==> config.mk <==
export PLATFORM = asap7
export DESIGN_NAME = sen_lut_pipe
export DESIGN_NICKNAME = d
export VERILOG_FILES = /design/src/rtl/sen_lut_pipe.sv
export SDC_FILE = /design/constraint.sdc
export NUM_CORES = 1
export LEC_CHECK = 0
export BUFFER_PORTS_ARGS = -buffer_cell BUFx2_ASAP7_75t_R
export CAP_MARGIN = 20
export CELL_PAD_IN_SITES_DETAIL_PLACEMENT = 1
export CELL_PAD_IN_SITES_GLOBAL_PLACEMENT = 2
export CORE_MARGIN = 1
export CORE_UTILIZATION = 40
export CORNER = TC
export DETAILED_ROUTE_END_ITERATION = 8
export PLACE_DENSITY_LB_ADDON = 0.05
export SYNTH_ARGS = -nofsm -noshare
export SYNTH_HDL_FRONTEND = slang
export SYNTH_SLANG_ARGS = --single-unit
==> constraint.sdc <==
# times in ps, capacitances in fF
create_clock -name clk -period 880 [get_ports clk]
set_input_delay 176 -clock clk [delete_from_list [all_inputs] [get_ports clk]]
set_output_delay 176 -clock clk [all_outputs]
set_load 2 [all_outputs]
==> src/rtl/sen_lut_pipe.sv <==
// Quarter-wave sine/cosine LUT with optional NCO phase accumulator; cosine path built only with SEN_LUT_COS_EN.
// Three register stages (latency 3); one global enable stalls the whole pipe while out_valid && !out_ready.
module sen_lut_pipe #(
  parameter int PHASE_W = 32,
  parameter int DATA_W  = 16,
  parameter int ADDR_W  = 8
) (
  input  logic                      clk,
  input  logic                      rst_n,
  input  logic                      in_valid,
  output logic                      in_ready,
  input  logic [PHASE_W-1:0]        in_angle,
  input  logic                      mode,
  input  logic                      acc_clr,
  output logic                      out_valid,
  input  logic                      out_ready,
  output logic signed [DATA_W-1:0]  out_sin,
  output logic signed [DATA_W-1:0]  out_cos
);

  localparam int DEPTH = 1 << ADDR_W;
  localparam int MAG_W = DATA_W - 1;
  localparam int TOP   = ADDR_W + 2;
  localparam int FRAC  = 60;

  // Elaboration-time sin() in Q60 fixed point (Taylor series), rounded to the sample scale.
  function automatic logic [MAG_W-1:0] lut_val(input int idx);
    logic [127:0] x, x2, term, s, amp, prod;
    x    = (128'h3243F6A8885A308D * 128'(2 * idx + 1)) >> (ADDR_W + 2);
    x2   = (x * x) >> FRAC;
    term = x;
    s    = x;
    for (int k = 1; k <= 12; k++) begin
      term = ((term * x2) >> FRAC) / 128'(2 * k * (2 * k + 1));
      if ((k % 2) != 0) s = s - term;
      else              s = s + term;
    end
    amp  = (128'd1 << (DATA_W - 1)) - 128'd1;
    prod = (amp * s + (128'd1 << (FRAC - 1))) >> FRAC;
    return prod[MAG_W-1:0];
  endfunction

  logic [MAG_W-1:0] rom [DEPTH];
  for (genvar g = 0; g < DEPTH; g++) begin : g_rom
    localparam logic [MAG_W-1:0] ENTRY = lut_val(g);
    assign rom[g] = ENTRY;
  end

  logic                en;
  logic                accept;
  logic [PHASE_W-1:0]  acc;
  logic [PHASE_W-1:0]  acc_base;
  logic [PHASE_W-1:0]  acc_sum;
  logic [TOP-1:0]      p_top;

  assign en       = out_ready || !out_valid;
  assign in_ready = en;
  assign accept   = in_valid && en;
  // Clear takes effect before a same-cycle NCO step is added.
  assign acc_base = acc_clr ? '0 : acc;
  assign acc_sum  = acc_base + in_angle;
  assign p_top    = mode ? acc_sum[PHASE_W-1 -: TOP] : in_angle[PHASE_W-1 -: TOP];

  always_ff @(posedge clk or negedge rst_n) begin
    if (!rst_n)              acc <= '0;
    else if (accept && mode) acc <= acc_sum;
    else if (acc_clr)        acc <= '0;
  end

  // Stage 1: quadrant and table index.
  logic              s1_vld;
  logic [1:0]        s1_q;
  logic [ADDR_W-1:0] s1_idx;

  always_ff @(posedge clk or negedge rst_n) begin
    if (!rst_n) begin
      s1_vld <= 1'b0;
      s1_q   <= '0;
      s1_idx <= '0;
    end else if (en) begin
      s1_vld <= in_valid;
      s1_q   <= p_top[TOP-1 -: 2];
      s1_idx <= p_top[ADDR_W-1:0];
    end
  end

  // Stage 2: table read with index mirroring; odd quadrants read the reflected entry.
  logic              s2_vld;
  logic [MAG_W-1:0]  s2_sin_mag;
  logic              s2_sin_neg;

  always_ff @(posedge clk or negedge rst_n) begin
    if (!rst_n) begin
      s2_vld     <= 1'b0;
      s2_sin_mag <= '0;
      s2_sin_neg <= 1'b0;
    end else if (en) begin
      s2_vld     <= s1_vld;
      s2_sin_mag <= rom[s1_q[0] ? ~s1_idx : s1_idx];
      s2_sin_neg <= s1_q[1];
    end
  end

  // Stage 3: sign apply into the output registers.
  logic signed [DATA_W-1:0] sin_pos;
  assign sin_pos = {1'b0, s2_sin_mag};

  always_ff @(posedge clk or negedge rst_n) begin
    if (!rst_n) begin
      out_valid <= 1'b0;
      out_sin   <= '0;
    end else if (en) begin
      out_valid <= s2_vld;
      out_sin   <= s2_sin_neg ? -sin_pos : sin_pos;
    end
  end

`ifdef SEN_LUT_COS_EN
  // Cosine is sine one quadrant ahead: mirror sense flips, sign is q[1]^q[0].
  logic [MAG_W-1:0]         s2_cos_mag;
  logic                     s2_cos_neg;
  logic signed [DATA_W-1:0] cos_pos;
  assign cos_pos = {1'b0, s2_cos_mag};

  always_ff @(posedge clk or negedge rst_n) begin
    if (!rst_n) begin
      s2_cos_mag <= '0;
      s2_cos_neg <= 1'b0;
      out_cos    <= '0;
    end else if (en) begin
      s2_cos_mag <= rom[s1_q[0] ? s1_idx : ~s1_idx];
      s2_cos_neg <= s1_q[1] ^ s1_q[0];
      out_cos    <= s2_cos_neg ? -cos_pos : cos_pos;
    end
  end
`else
  assign out_cos = '0;
`endif

endmodule

# == Word-level counts from Yosys, hierarchy flattened ==
# Memories as Yosys holds them, arrays and structs flattened. A register that Yosys moved wholly into a read port is not among the register bits.
# Cells that the tools add are included.
# totals
n_memories,1
in_bits,38
romBits,3840
reg_bits,62
# memory_table
memory,words,width,rd,rd_clocked_by_memory_dff,write_ports,line,rtl
(name not given),256,15,1,1,0,99,s2_sin_mag <= rom[s1_q[0] ? ~s1_idx : s1_idx];
# classes
addsub,2
muxes,5
n_bitwise,2
n_reduce_logical,5
# ops
op,count
$mux W32,2
$add A32 B32 Y32,1
$mux W16,1
$neg A15 Y16,1
$mux W10,1
$not A8 Y9,1
$mux W8,1
$not A8 Y8,1
$logic_and A1 B1 Y1,2
$logic_not A1 Y1,2
$logic_or A1 B1 Y1,1

# == Longest topological paths before layout ==
# Gate-level depths: netlist of the first run.
# depth
depth_word,5
ltp_mapped,17

# == Worst setup path after synthesis of the first run ==
# OpenSTA, ideal clock, no wires.
# synth_timing
path_type,input port to flip-flop
start,input acc_clr
end,register acc[30]
path_slack_ps,125.6
setup_time_ps,18.8
path_stages,17
t_arrival_ps,735.6
t_required_ps,861.2
path_cell_list,BUFx2 > BUFx2 > BUFx2 > BUFx2 > BUFx2 > BUFx2 > OR3x1 > FAx1 > NAND2x1 > AND2x2 > AOI221x1 > AO32x1 > AO221x1 > AO21x1 > AO31x2 > AND3x1 > OR3x1
# synth_via
elab_chain_cells,3
# synth_rtl
item,line,rtl
"start, declared",14,"input logic acc_clr,"
$mux W32 *,--,
$add A32 B32 Y32,61,assign acc_sum = acc_base + in_angle;
$mux W32 *,66,else if (accept && mode) acc <= acc_sum;
"end signal, assigned",66,
"end, declared",51,logic [PHASE_W-1:0] acc;
# Mark *: on every way between the ends. The rest lies on a longest branch, timed or not.
# A chain may end at the register's enable or synchronous reset.

# == Worst setup path in the final report of the first run ==
# layout_timing
start,input out_ready
end,output in_ready
# layout_via
elab_chain_cells,1
# layout_rtl
item,line,rtl
"start, declared",16,"input logic out_ready,"
$logic_or A1 B1 Y1,56,assign en = out_ready || !out_valid;
"end, declared",11,"output logic in_ready,"
# Every way passes these cells.

==> results.yml, run 1 <==
timing:
  max_freq_mhz: 1630
  rsz0062_at_grt: "no"
  setup_viol: 0
  hold_viol: 0
  fin_crit_sh_pct: 69.9
  hold_slack_ps: 58.1
  fin_setup_tns_ps: 0
  final_period_minus_worst_setup_slack_ps: 615
  finClkSkew_ps: 4.33
  tightest_slew_ps: 241
  max-slew-margin-rel_pct: 24.7
  final_max_slew_viol_count: 0
global_routing:
  grt_max_degree: 61
  grt_usage_pct: 12.5
  grt_pass1_wl_mm: 8.65
  grt_pass1_vias: 14311
  grt-ovfl-total: 0
clock_tree:
  cts_made_buffers: 9
  postCtsHoldBufs: 0
  cts_htree_levels: 3
  cts_setup_buffers: 0
  insertion_delay_ps: 60
  cts_tree: "done"
  cts_root_buf: "BUFx8"
  clk_pin_slew_ps: 19
  cts_resized: 0
  clock-sinks: 77
  clockBufferDepth: 2
synthesis:
  ys.flop_type: "DFFASRHQNx1"
  synth_comb_area_leader: "compound AO/OA/AOI/OAI gates"
  synth-adder-area-share_pct: 0.752
  async_flop_share_pct: 100
  yosysSeqAreaShare_pct: 15.9
  syn_area_um2: 184
  synth_xor_area_share_pct: 8.82
  syn_inst: 1617
  synth-compound-area-share_pct: 38.6
  yosysWarnings: 1
  ys_top_cells_by_area: "DFFASRHQNx1, AO21x1, XNOR2x2"
  syn_area_per_cell_um2: 0.114
  synth-simple-area-share_pct: 26.6
  yosys.area.top_type: "DFFASRHQNx1"
  synth.top_cell.area_share_pct: 15.9
  synth.distinct_cells: 46
  ys_ff_latch: 77
critical_path:
  start_kind: "input port"
  required_ps: 704
  cp-end-kind: "output port"
  critPathArrivalTime_ps: 439
  cp_max_fo: 49
  crit_type: "in2out"
die:
  core_um2: 456
  dieArea_um2: 550
  placementRows: 79
  start_util_pct: 40.4
  die_h_um: 23.5
  die_x_um: 23.5
  ios: 72
final_layout:
  fin_cells: 1785
  syn2layout_area_growth_pct: 2.35
  diodes: 0
  final_core_util_pct: 41.3
  nets: 1661
  drive_gt1_share_pct: 33.4
placed_design:
  dp_hpwl_mm: 4.14
  port_buffers: 55
  gp_congestion: 0.618
  dpl.cell_count: 1769
pwr:
  max-vdd-ir-drop_v: 0.00275
  power_density_mw_per_mm2: 7200
  power_mw: 1.36
  p_leak_nw: 139
routing:
  wl_per_cell_um: 3.30
  routed_wirelength_mm: 5.88
  route.antenna.remaining_nets: 0
  drc: 0
  drt_iter0_drc: 506
  drtPass1Iterations: 5
  viasPerCell: 8.98
  num_vias: 16033
run_status:
  status: "completed"
flow_run:
  cap_violations: 0
worst_hold_path:
  hp-class: "reg2reg"
[critical path, cell delays in order]
cell	delay, ps
BUFx2	16
NOR2x1	9
BUFx3	67
INVx2	58
BUFx3	59
BUFx2	40
[power breakdown]
part	internal [mW]	switching (mW)	total, mW
sequential	0.134	0.0423	0.177
combinational	0.502	0.586	1.09
clock	0.0407	0.0499	0.0906
total	0.677	0.679	1.36
[sequential cells by signal, indices dropped and copies added (netlist names)]
register,flops
s1_q,2
s2_sin_mag,15
s2_sin_neg,1
s1_idx,8
out_sin,16
acc,32
s2_vld,1
out_valid,1
s1_vld,1
[metrics by stage]
step / setup slack (ps) / instance area [µm²]
final: 265 / 188
after global routing: 248 / 188
after CTS: 263 / 188
after detailed placement: 241 / 185
after global placement: 244 / 185
after floorplan: 126 / 188
[cells in the mapped netlist (2+ instances only)]
cell type	instances
AND2x2	104
AND2x4	2
AND3x1	97
AND4x1	13
AND5x1	2
AO211x2	4
AO21x1	226
AO221x1	46
AO222x2	6
AO22x1	25
AO31x2	7
AO32x1	48
AO33x2	2
AOI211x1	7
AOI21x1	32
AOI221x1	3
AOI22x1	7
BUFx2	142
BUFx3	24
BUFx4f	3
BUFx6f	3
DFFASRHQNx1	77
INVx1	91
MAJx2	9
NAND2x1	77
NAND3x1	8
NOR2x1	71
NOR3x1	14
OA211x2	65
OA21x2	94
OA22x2	3
OA31x2	9
OAI21x1	38
OAI22x1	5
OR2x2	44
OR3x1	87
OR4x1	15
XNOR2x1	2
XNOR2x2	79
XOR2x2	20
[cell families after synthesis]
kind of cell	after synthesis
and+or+nand+nor	534
AOI/OAI and AO/OA	630
adders and majority gates	10
DFF	77
other	2
xor gates and xnor gates	101
buffers and inverters	263
[final timing paths]
path / startpoint / end / slack, ps / cells past startpoint
max in group asynchronous: rst_n / acc[15] / 605 / 2
hold / removal: s2_vld / out_valid / 58 / 1
min in group asynchronous: rst_n / out_sin[3] / 127 / 1
setup reg to reg: s1_q[0] / s2_sin_mag[1] / 298 / 10
hold reg to reg: s2_vld / out_valid / 58 / 1
setup / recovery: out_ready / in_ready / 265 / 6
[layout by cell type, fill, tap and decap left out, types with 13 or more instances in the layout]
master and n:
NOR3x1 14, AND4x1 13, XNOR2x2 79, AOI21x1 32, AND2x2 104, OA21x2 94
NAND2x1 77, AO21x1 226, AO22x1 25, DFFASRHQNx1 77, OR3x1 87, OAI21x1 38
XOR2x2 20, INVx1 89, TIEHIx1 77, OA211x2 65, OR4x1 15, AO221x1 46
TIELOx1 16, BUFx3 17, OR2x2 44, AO32x1 48, AND3x1 97, NOR2x1 71
BUFx2 55
[metal layers]
metal / vias up / wire length [µm] / global-route usage [%] / part of all wire, %
M7: - / 0 / 0 / 0
M6: 0 / 0 / 0 / 0
M5: 0 / 179 / 2.83 / 3.0
M4: 117 / 466 / 2.78 / 7.9
M3: 930 / 3090 / 27.6 / 53
M2: 9223 / 2150 / 27.1 / 36
M1: 5763 / - / - / -
[area by class of cell]
| type | count | area (µm²) |
|---|---|---|
| well taps | 158 | 4.61 |
| clock inverters | 7 | 1.44 |
| inverters | 91 | 4.01 |
| repair buffers | 75 | 5.93 |
| multi-input cells | 1275 | 138 |
| clock buffers | 9 | 1.57 |
| tie cells | 93 | 4.07 |
| flip-flops and latches | 77 | 29.2 |
| fillers | 3041 | 268 |
(Power assumes the default switching activity.)
==> run 2, diff against run 1 <==
--- a/config.mk
+++ b/config.mk
@@ -5,6 +5,7 @@
 export SDC_FILE = /design/constraint.sdc
 export NUM_CORES = 1
 export LEC_CHECK = 0
+export ABC_AREA = 1
 export BUFFER_PORTS_ARGS = -buffer_cell BUFx2_ASAP7_75t_R
 export CAP_MARGIN = 20
 export CELL_PAD_IN_SITES_DETAIL_PLACEMENT = 1
==> constraint.sdc (replaced) <==
# times in ps, capacitances in fF
create_clock -name clk -period 620 [get_ports clk]
set_input_delay 124 -clock clk [delete_from_list [all_inputs] [get_ports clk]]
set_output_delay 124 -clock clk [all_outputs]
set_load 2 [all_outputs]
==> run 2 against run 1 <==
  * Critical path depth rose by 5
  * Non-clock buffer count rose by 7
  * Clock skew up 0.84 ps
  * Register-to-register slack worse by 150 ps
  * Cell area about the same
  * Area after synthesis is 2.4% lower
  * Sequential power increased by 38%
==> results.yml, run 2 <==
run_status:
  status: "completed"
die:
  start_util_pct: 40.3
  placementRows: 78
  die_h_um: 23.2
  ios: 72
  core_um2: 446
  dieArea_um2: 538
  die_x_um: 23.2
critical_path:
  start_kind: "flop"
  cp-end-kind: "flop"
  cp_max_fo: 29
  required_ps: 672
  critPathArrivalTime_ps: 522
  crit_type: "reg2reg"
synthesis:
  syn_area_um2: 180
  ys_top_cells_by_area: "DFFASRHQNx1, AOI21x1, OAI21x1"
  syn_inst: 1575
  ys_ff_latch: 77
  ys.flop_type: "DFFASRHQNx1"
  async_flop_share_pct: 100
  yosys.area.top_type: "DFFASRHQNx1"
  synth.top_cell.area_share_pct: 16.2
  synth.cells.most_frequent: "NAND2x1, AOI21x1, NOR2x1"
  yosysSeqAreaShare_pct: 16.2
  syn_area_per_cell_um2: 0.114
  yosysWarnings: 1
  synthMostInstantiatedCell: "NAND2x1"
  synth.distinct_cells: 41
timing:
  hold_viol: 0
  max_freq_mhz: 2130
  final_max_slew_viol_count: 0
  fin_setup_tns_ps: 0
  setup_viol: 0
  fin_crit_sh_pct: 75.8
  tightest_slew_ps: 257
  hold_slack_ps: 54.0
  rsz0062_at_grt: "no"
  max-slew-margin-rel_pct: 19.6
  finClkSkew_ps: 5.17
  final_period_minus_worst_setup_slack_ps: 470
global_routing:
  grt-ovfl-total: 0
  grt_max_degree: 56
  grt_pass1_wl_mm: 8.04
  grt_pass1_vias: 13137
  grt_usage_pct: 12.4
final_layout:
  drive_gt1_share_pct: 25.0
  largest_reg_flops: 32
  syn2layout_area_growth_pct: 4.90
  regMostFlops: "acc"
  diodes: 0
  final_common_cell: "NAND2x1"
  design_area_um2: 189
  largestRegisters: "acc x32, out_sin x16, s2_sin_mag x15"
  layout_common_cells: "NAND2x1, AOI21x1, NOR2x1"
  nets: 1713
  final_core_util_pct: 42.3
routing:
  viasPerCell: 7.49
  drt_iter0_drc: 188
  wl_m3_mm: 3.03
  routed_wirelength_mm: 5.45
  wl_per_cell_um: 2.97
  wl_m4_um: 310
  drc: 0
  route.antenna.remaining_nets: 0
  num_vias: 13753
  drtPass1Iterations: 4
  m2Wirelength_mm: 1.96
placed_design:
  gp_congestion: 0.624
  postPlaceCellArea_um2: 187
  port_buffers: 55
  dp_hpwl_mm: 4.32
pwr:
  power_density_mw_per_mm2: 11700
  max-vdd-ir-drop_v: 0.00422
  power_mw: 2.21
  p_leak_nw: 132
clock_tree:
  clock-sinks: 77
  cts_tree: "done"
  cts_setup_buffers: 0
  cts_htree_levels: 3
  clockBufferDepth: 2
  cts_made_buffers: 9
  insertion_delay_ps: 70
  cts_resized: 0
  cts_root_buf: "BUFx4"
  postCtsHoldBufs: 0
  clk_pin_slew_ps: 27
flow_run:
  cap_violations: 0
worst_hold_path:
  hp-class: "reg2reg"
-- run 2: changes by cell type in the layout (fill, tap and decap cells not counted), sizes merged, moves of 69 or more --
cell / change
AO21: -73
AOI21: +138
OR3: -69
OAI21: +112
NOR2: +149
INV: +75
NAND2: +145
-- run 2: stage by stage --
stage,instances,worst slack (ps)
after floorplan,1666,203
after global placement,1819,124
after detailed placement,1819,119
after CTS,1835,151
after global routing,1835,138
final,1835,150
-- run 2: cell type report --
cell class / instances / area [µm²]
Fill cell: 3025 / 257
Multi-Input combinational cell: 1246 / 135
Sequential cell: 77 / 29.2
Inverter: 165 / 7.41
Timing Repair Buffer: 82 / 6.84
Tap cell: 156 / 4.55
Tie cell: 93 / 4.07
Clock buffer: 11 / 1.06
Clock inverter: 5 / 0.437
-- run 2: cell families (layout without fill, tap and decap cells) --
kind of cell / Yosys count / in the layout / synth area share (%)
AOI/OAI and AO/OA: 557 / 557 / 33.8
DFF: 77 / 77 / 16.2
and+or+nand+nor: 586 / 586 / 32.0
adders and majority gates: 1 / 1 / 0.114
buffers and inverters: 250 / 263 / 8.61
other: 2 / 93 / 0.0487
xor gates and xnor gates: 102 / 102 / 9.12
-- run 2: worst max-delay path: stages (launching register included) --
cell,delay [ps]
DFFASRHQNx1,81
BUFx3,40
XOR2x2,99
BUFx6f,51
AO21x1,24
INVx1,21
NAND2x2,21
OA21x2,27
AOI21x1,14
NAND3x1,21
AOI21x1,15
AOI21x1,16
-- run 2: power breakdown --
part / switching (mW) / internal, mW
clock: 0.0601 / 0.0335
sequential: 0.0455 / 0.200
combinational: 1.17 / 0.696
-- run 2: per-layer routing --
metal | vias to the layer above | GRT usage (%) | part of all wire (%)
M4 | 99 | 2.12 | 5.7
M1 | 5248 | - | -
M6 | 0 | 0 | 0
M7 | - | 0 | 0
M2 | 7852 | 25.6 | 36
M3 | 554 | 29.0 | 56
M5 | 0 | 2.61 | 2.6
-- run 2: worst paths after layout --
path,startpoint,to,slack (ps),cells after the start
worst min-delay path,s2_vld,out_valid,54,1
worst max register to register,s1_q[0],s2_sin_mag[3],150,11
worst min register to register,s2_vld,out_valid,54,1
min in group asynchronous,rst_n,out_sin[6],85,1
max in group asynchronous,rst_n,acc[16],400,2
worst max-delay path,s1_q[0],s2_sin_mag[3],150,11
==> run 3, diff against run 2 <==
--- a/config.mk
+++ b/config.mk
@@ -5,7 +5,7 @@
 export SDC_FILE = /design/constraint.sdc
 export NUM_CORES = 1
 export LEC_CHECK = 0
-export ABC_AREA = 1
+export ABC_AREA = 0
 export BUFFER_PORTS_ARGS = -buffer_cell BUFx2_ASAP7_75t_R
 export CAP_MARGIN = 20
 export CELL_PAD_IN_SITES_DETAIL_PLACEMENT = 1
==> constraint.sdc (replaced) <==
# times in ps, capacitances in fF
create_clock -name clk -period 480 [get_ports clk]
set_input_delay 96 -clock clk [delete_from_list [all_inputs] [get_ports clk]]
set_output_delay 96 -clock clk [all_outputs]
set_load 2 [all_outputs]
==> run 3 against run 2 <==
  * Worst setup slack got worse by 140 ps
  * Clock-buffer cell count decreased by 2
  * Maximum frequency increased by 0.79%
  * Critical path depth decreased by 1
  * Register-to-register slack got worse by 140 ps
  * Sequential power increased by 30%
  * Wire length increased by 12%
  * Clock skew increased by 0.93 ps
  * Sequential share of layout area decreased by 0.53 points
  * Sequential cell count unchanged
==> results.yml, run 3 (synthesis results as in run 1) <==
final_layout:
  nets: 1727
  diodes: 0
  drive_gt1_share_pct: 36.2
  syn2layout_area_growth_pct: 6.08
  final_common_cell: "AO21x1"
  largest_reg_flops: 32
  layout_common_cells: "AO21x1, AND2x2, AND3x1"
  regMostFlops: "acc"
  largestRegisters: "acc x32, out_sin x16, s2_sin_mag x15"
  design_area_um2: 195
routing:
  num_vias: 16361
  routed_wirelength_mm: 6.12
  drt_iter0_drc: 447
  drc: 0
  drtPass1Iterations: 4
  route.antenna.remaining_nets: 0
  viasPerCell: 8.84
  wl_per_cell_um: 3.31
clock_tree:
  clock-sinks: 77
  postCtsHoldBufs: 0
  cts_resized: 0
  clockBufferDepth: 2
  cts_made_buffers: 9
  cts_setup_buffers: 0
  insertion_delay_ps: 61
  cts_htree_levels: 3
  cts_root_buf: "BUFx8"
  clk_pin_slew_ps: 23
  cts_tree: "done"
die:
  die_x_um: 23.5
  dieArea_um2: 550
  die_h_um: 23.5
  placementRows: 79
  ios: 72
  core_um2: 456
  start_util_pct: 40.4
placed_design:
  dp_hpwl_mm: 4.61
  postPlaceCellArea_um2: 192
  port_buffers: 55
  gp_congestion: 0.643
critical_path:
  reg2reg_from: "s1_idx[2]"
  worstReg2RegEnd: "s2_sin_mag[4]"
  reg2reg_depth: 10
  required_ps: 519
  cp-end-kind: "flop"
  crit_type: "reg2reg"
  critPathArrivalTime_ps: 505
  start_kind: "flop"
  cp_max_fo: 18
  r2r_slack_ps: 14
worst_hold_path:
  hp-class: "in2async"
global_routing:
  grt_pass1_vias: 14723
  grt_pass1_wl_mm: 8.92
  grt-ovfl-total: 0
  grt_usage_pct: 13.0
  grt_max_degree: 49
timing:
  final_max_slew_viol_count: 0
  tightest_slew_ps: 196
  max_freq_mhz: 2150
  fin_setup_tns_ps: 0
  rsz0062_at_grt: "no"
  setup_viol: 0
  final_period_minus_worst_setup_slack_ps: 466
  max-slew-margin-rel_pct: 38.7
  hold_viol: 0
  fin_crit_sh_pct: 97.1
  finClkSkew_ps: 6.10
pwr:
  switching_share_pct: 49.4
  power_mw: 2.61
  max-vdd-ir-drop_v: 0.00446
  clockPowerShare_pct: 6.4
  p_leak_nw: 149
  p_int_mw: 1.32
  p_switching_mw: 1.29
  power_density_mw_per_mm2: 13300
  seqPwrFrac_pct: 12.2
  combPwrFrac_pct: 81.4
flow_run:
  cap_violations: 0
run_status:
  status: "completed"
==> run 3: worst max-delay path: stages, from the launching register on <==
cell,delay (ps)
DFFASRHQNx1,90
XNOR2x2,75
BUFx3,36
AND2x2,52
OA21x2,37
AO221x1,27
NOR2x1,16
OR4x1,41
AND3x1,18
OR3x1,33
OAI21x1,10
==> run 3: area by class of cell <==
type	count	area, µm²
multi-input cells	1275	138
clock inverters	7	1.22
well taps	158	4.61
clock buffers	9	1.57
repair buffers	141	12.9
fillers	3076	261
tie cells	93	4.07
inverters	91	4.01
flip-flops and latches	77	29.2
==> run 3: per-stage QoR <==
step | util (%) | setup WS (ps) | std cells | hold slack [ps]
after floorplan | - | -84.2 | 1708 | 56.2
after global placement | 42.2 | 4.77 | 1835 | 57.7
after detailed placement | 42.2 | -3.33 | 1835 | 58.1
after CTS | 42.8 | 17.4 | 1851 | 54.3
after global routing | 42.8 | 4.28 | 1851 | 52.4
final | 42.8 | 14.0 | 1851 | 54.3
==> run 3: power groups by stage <==
stage	clock network (mW)	registers (mW)	logic (mW)
6_report	0.166	0.319	2.12
4_1_cts	0.169	0.320	2.09
3_5_place_dp	0	0.324	2.08
5_1_grt	0.174	0.325	2.18
3_3_place_gp	0	0.323	2.09
2_1_floorplan	0	0.291	1.75
==> run 3: worst max-delay path by stage <==
| stage | startpoint | end | cells after the start |
|---|---|---|---|
| 2_1_floorplan | acc_clr | acc[14] | 17 |
| 3_3_place_gp | in_angle[0] | acc[30] | 13 |
| 3_5_place_dp | in_angle[0] | acc[30] | 14 |
| 4_1_cts | s1_idx[2] | s2_sin_mag[2] | 10 |
| 5_1_grt | s1_idx[2] | s2_sin_mag[2] | 10 |
| 6_report | s1_idx[2] | s2_sin_mag[4] | 10 |
==> run 3: per-layer routing <==
layer | global-route usage [%] | up-vias | wire [µm]
M6 | 0 | 0 | 0
M2 | 28.3 | 9333 | 2190
M5 | 2.73 | 2 | 161
M1 | - | 5896 | -
M4 | 2.38 | 107 | 502
M7 | 0 | - | 0
M3 | 29.2 | 1023 | 3270
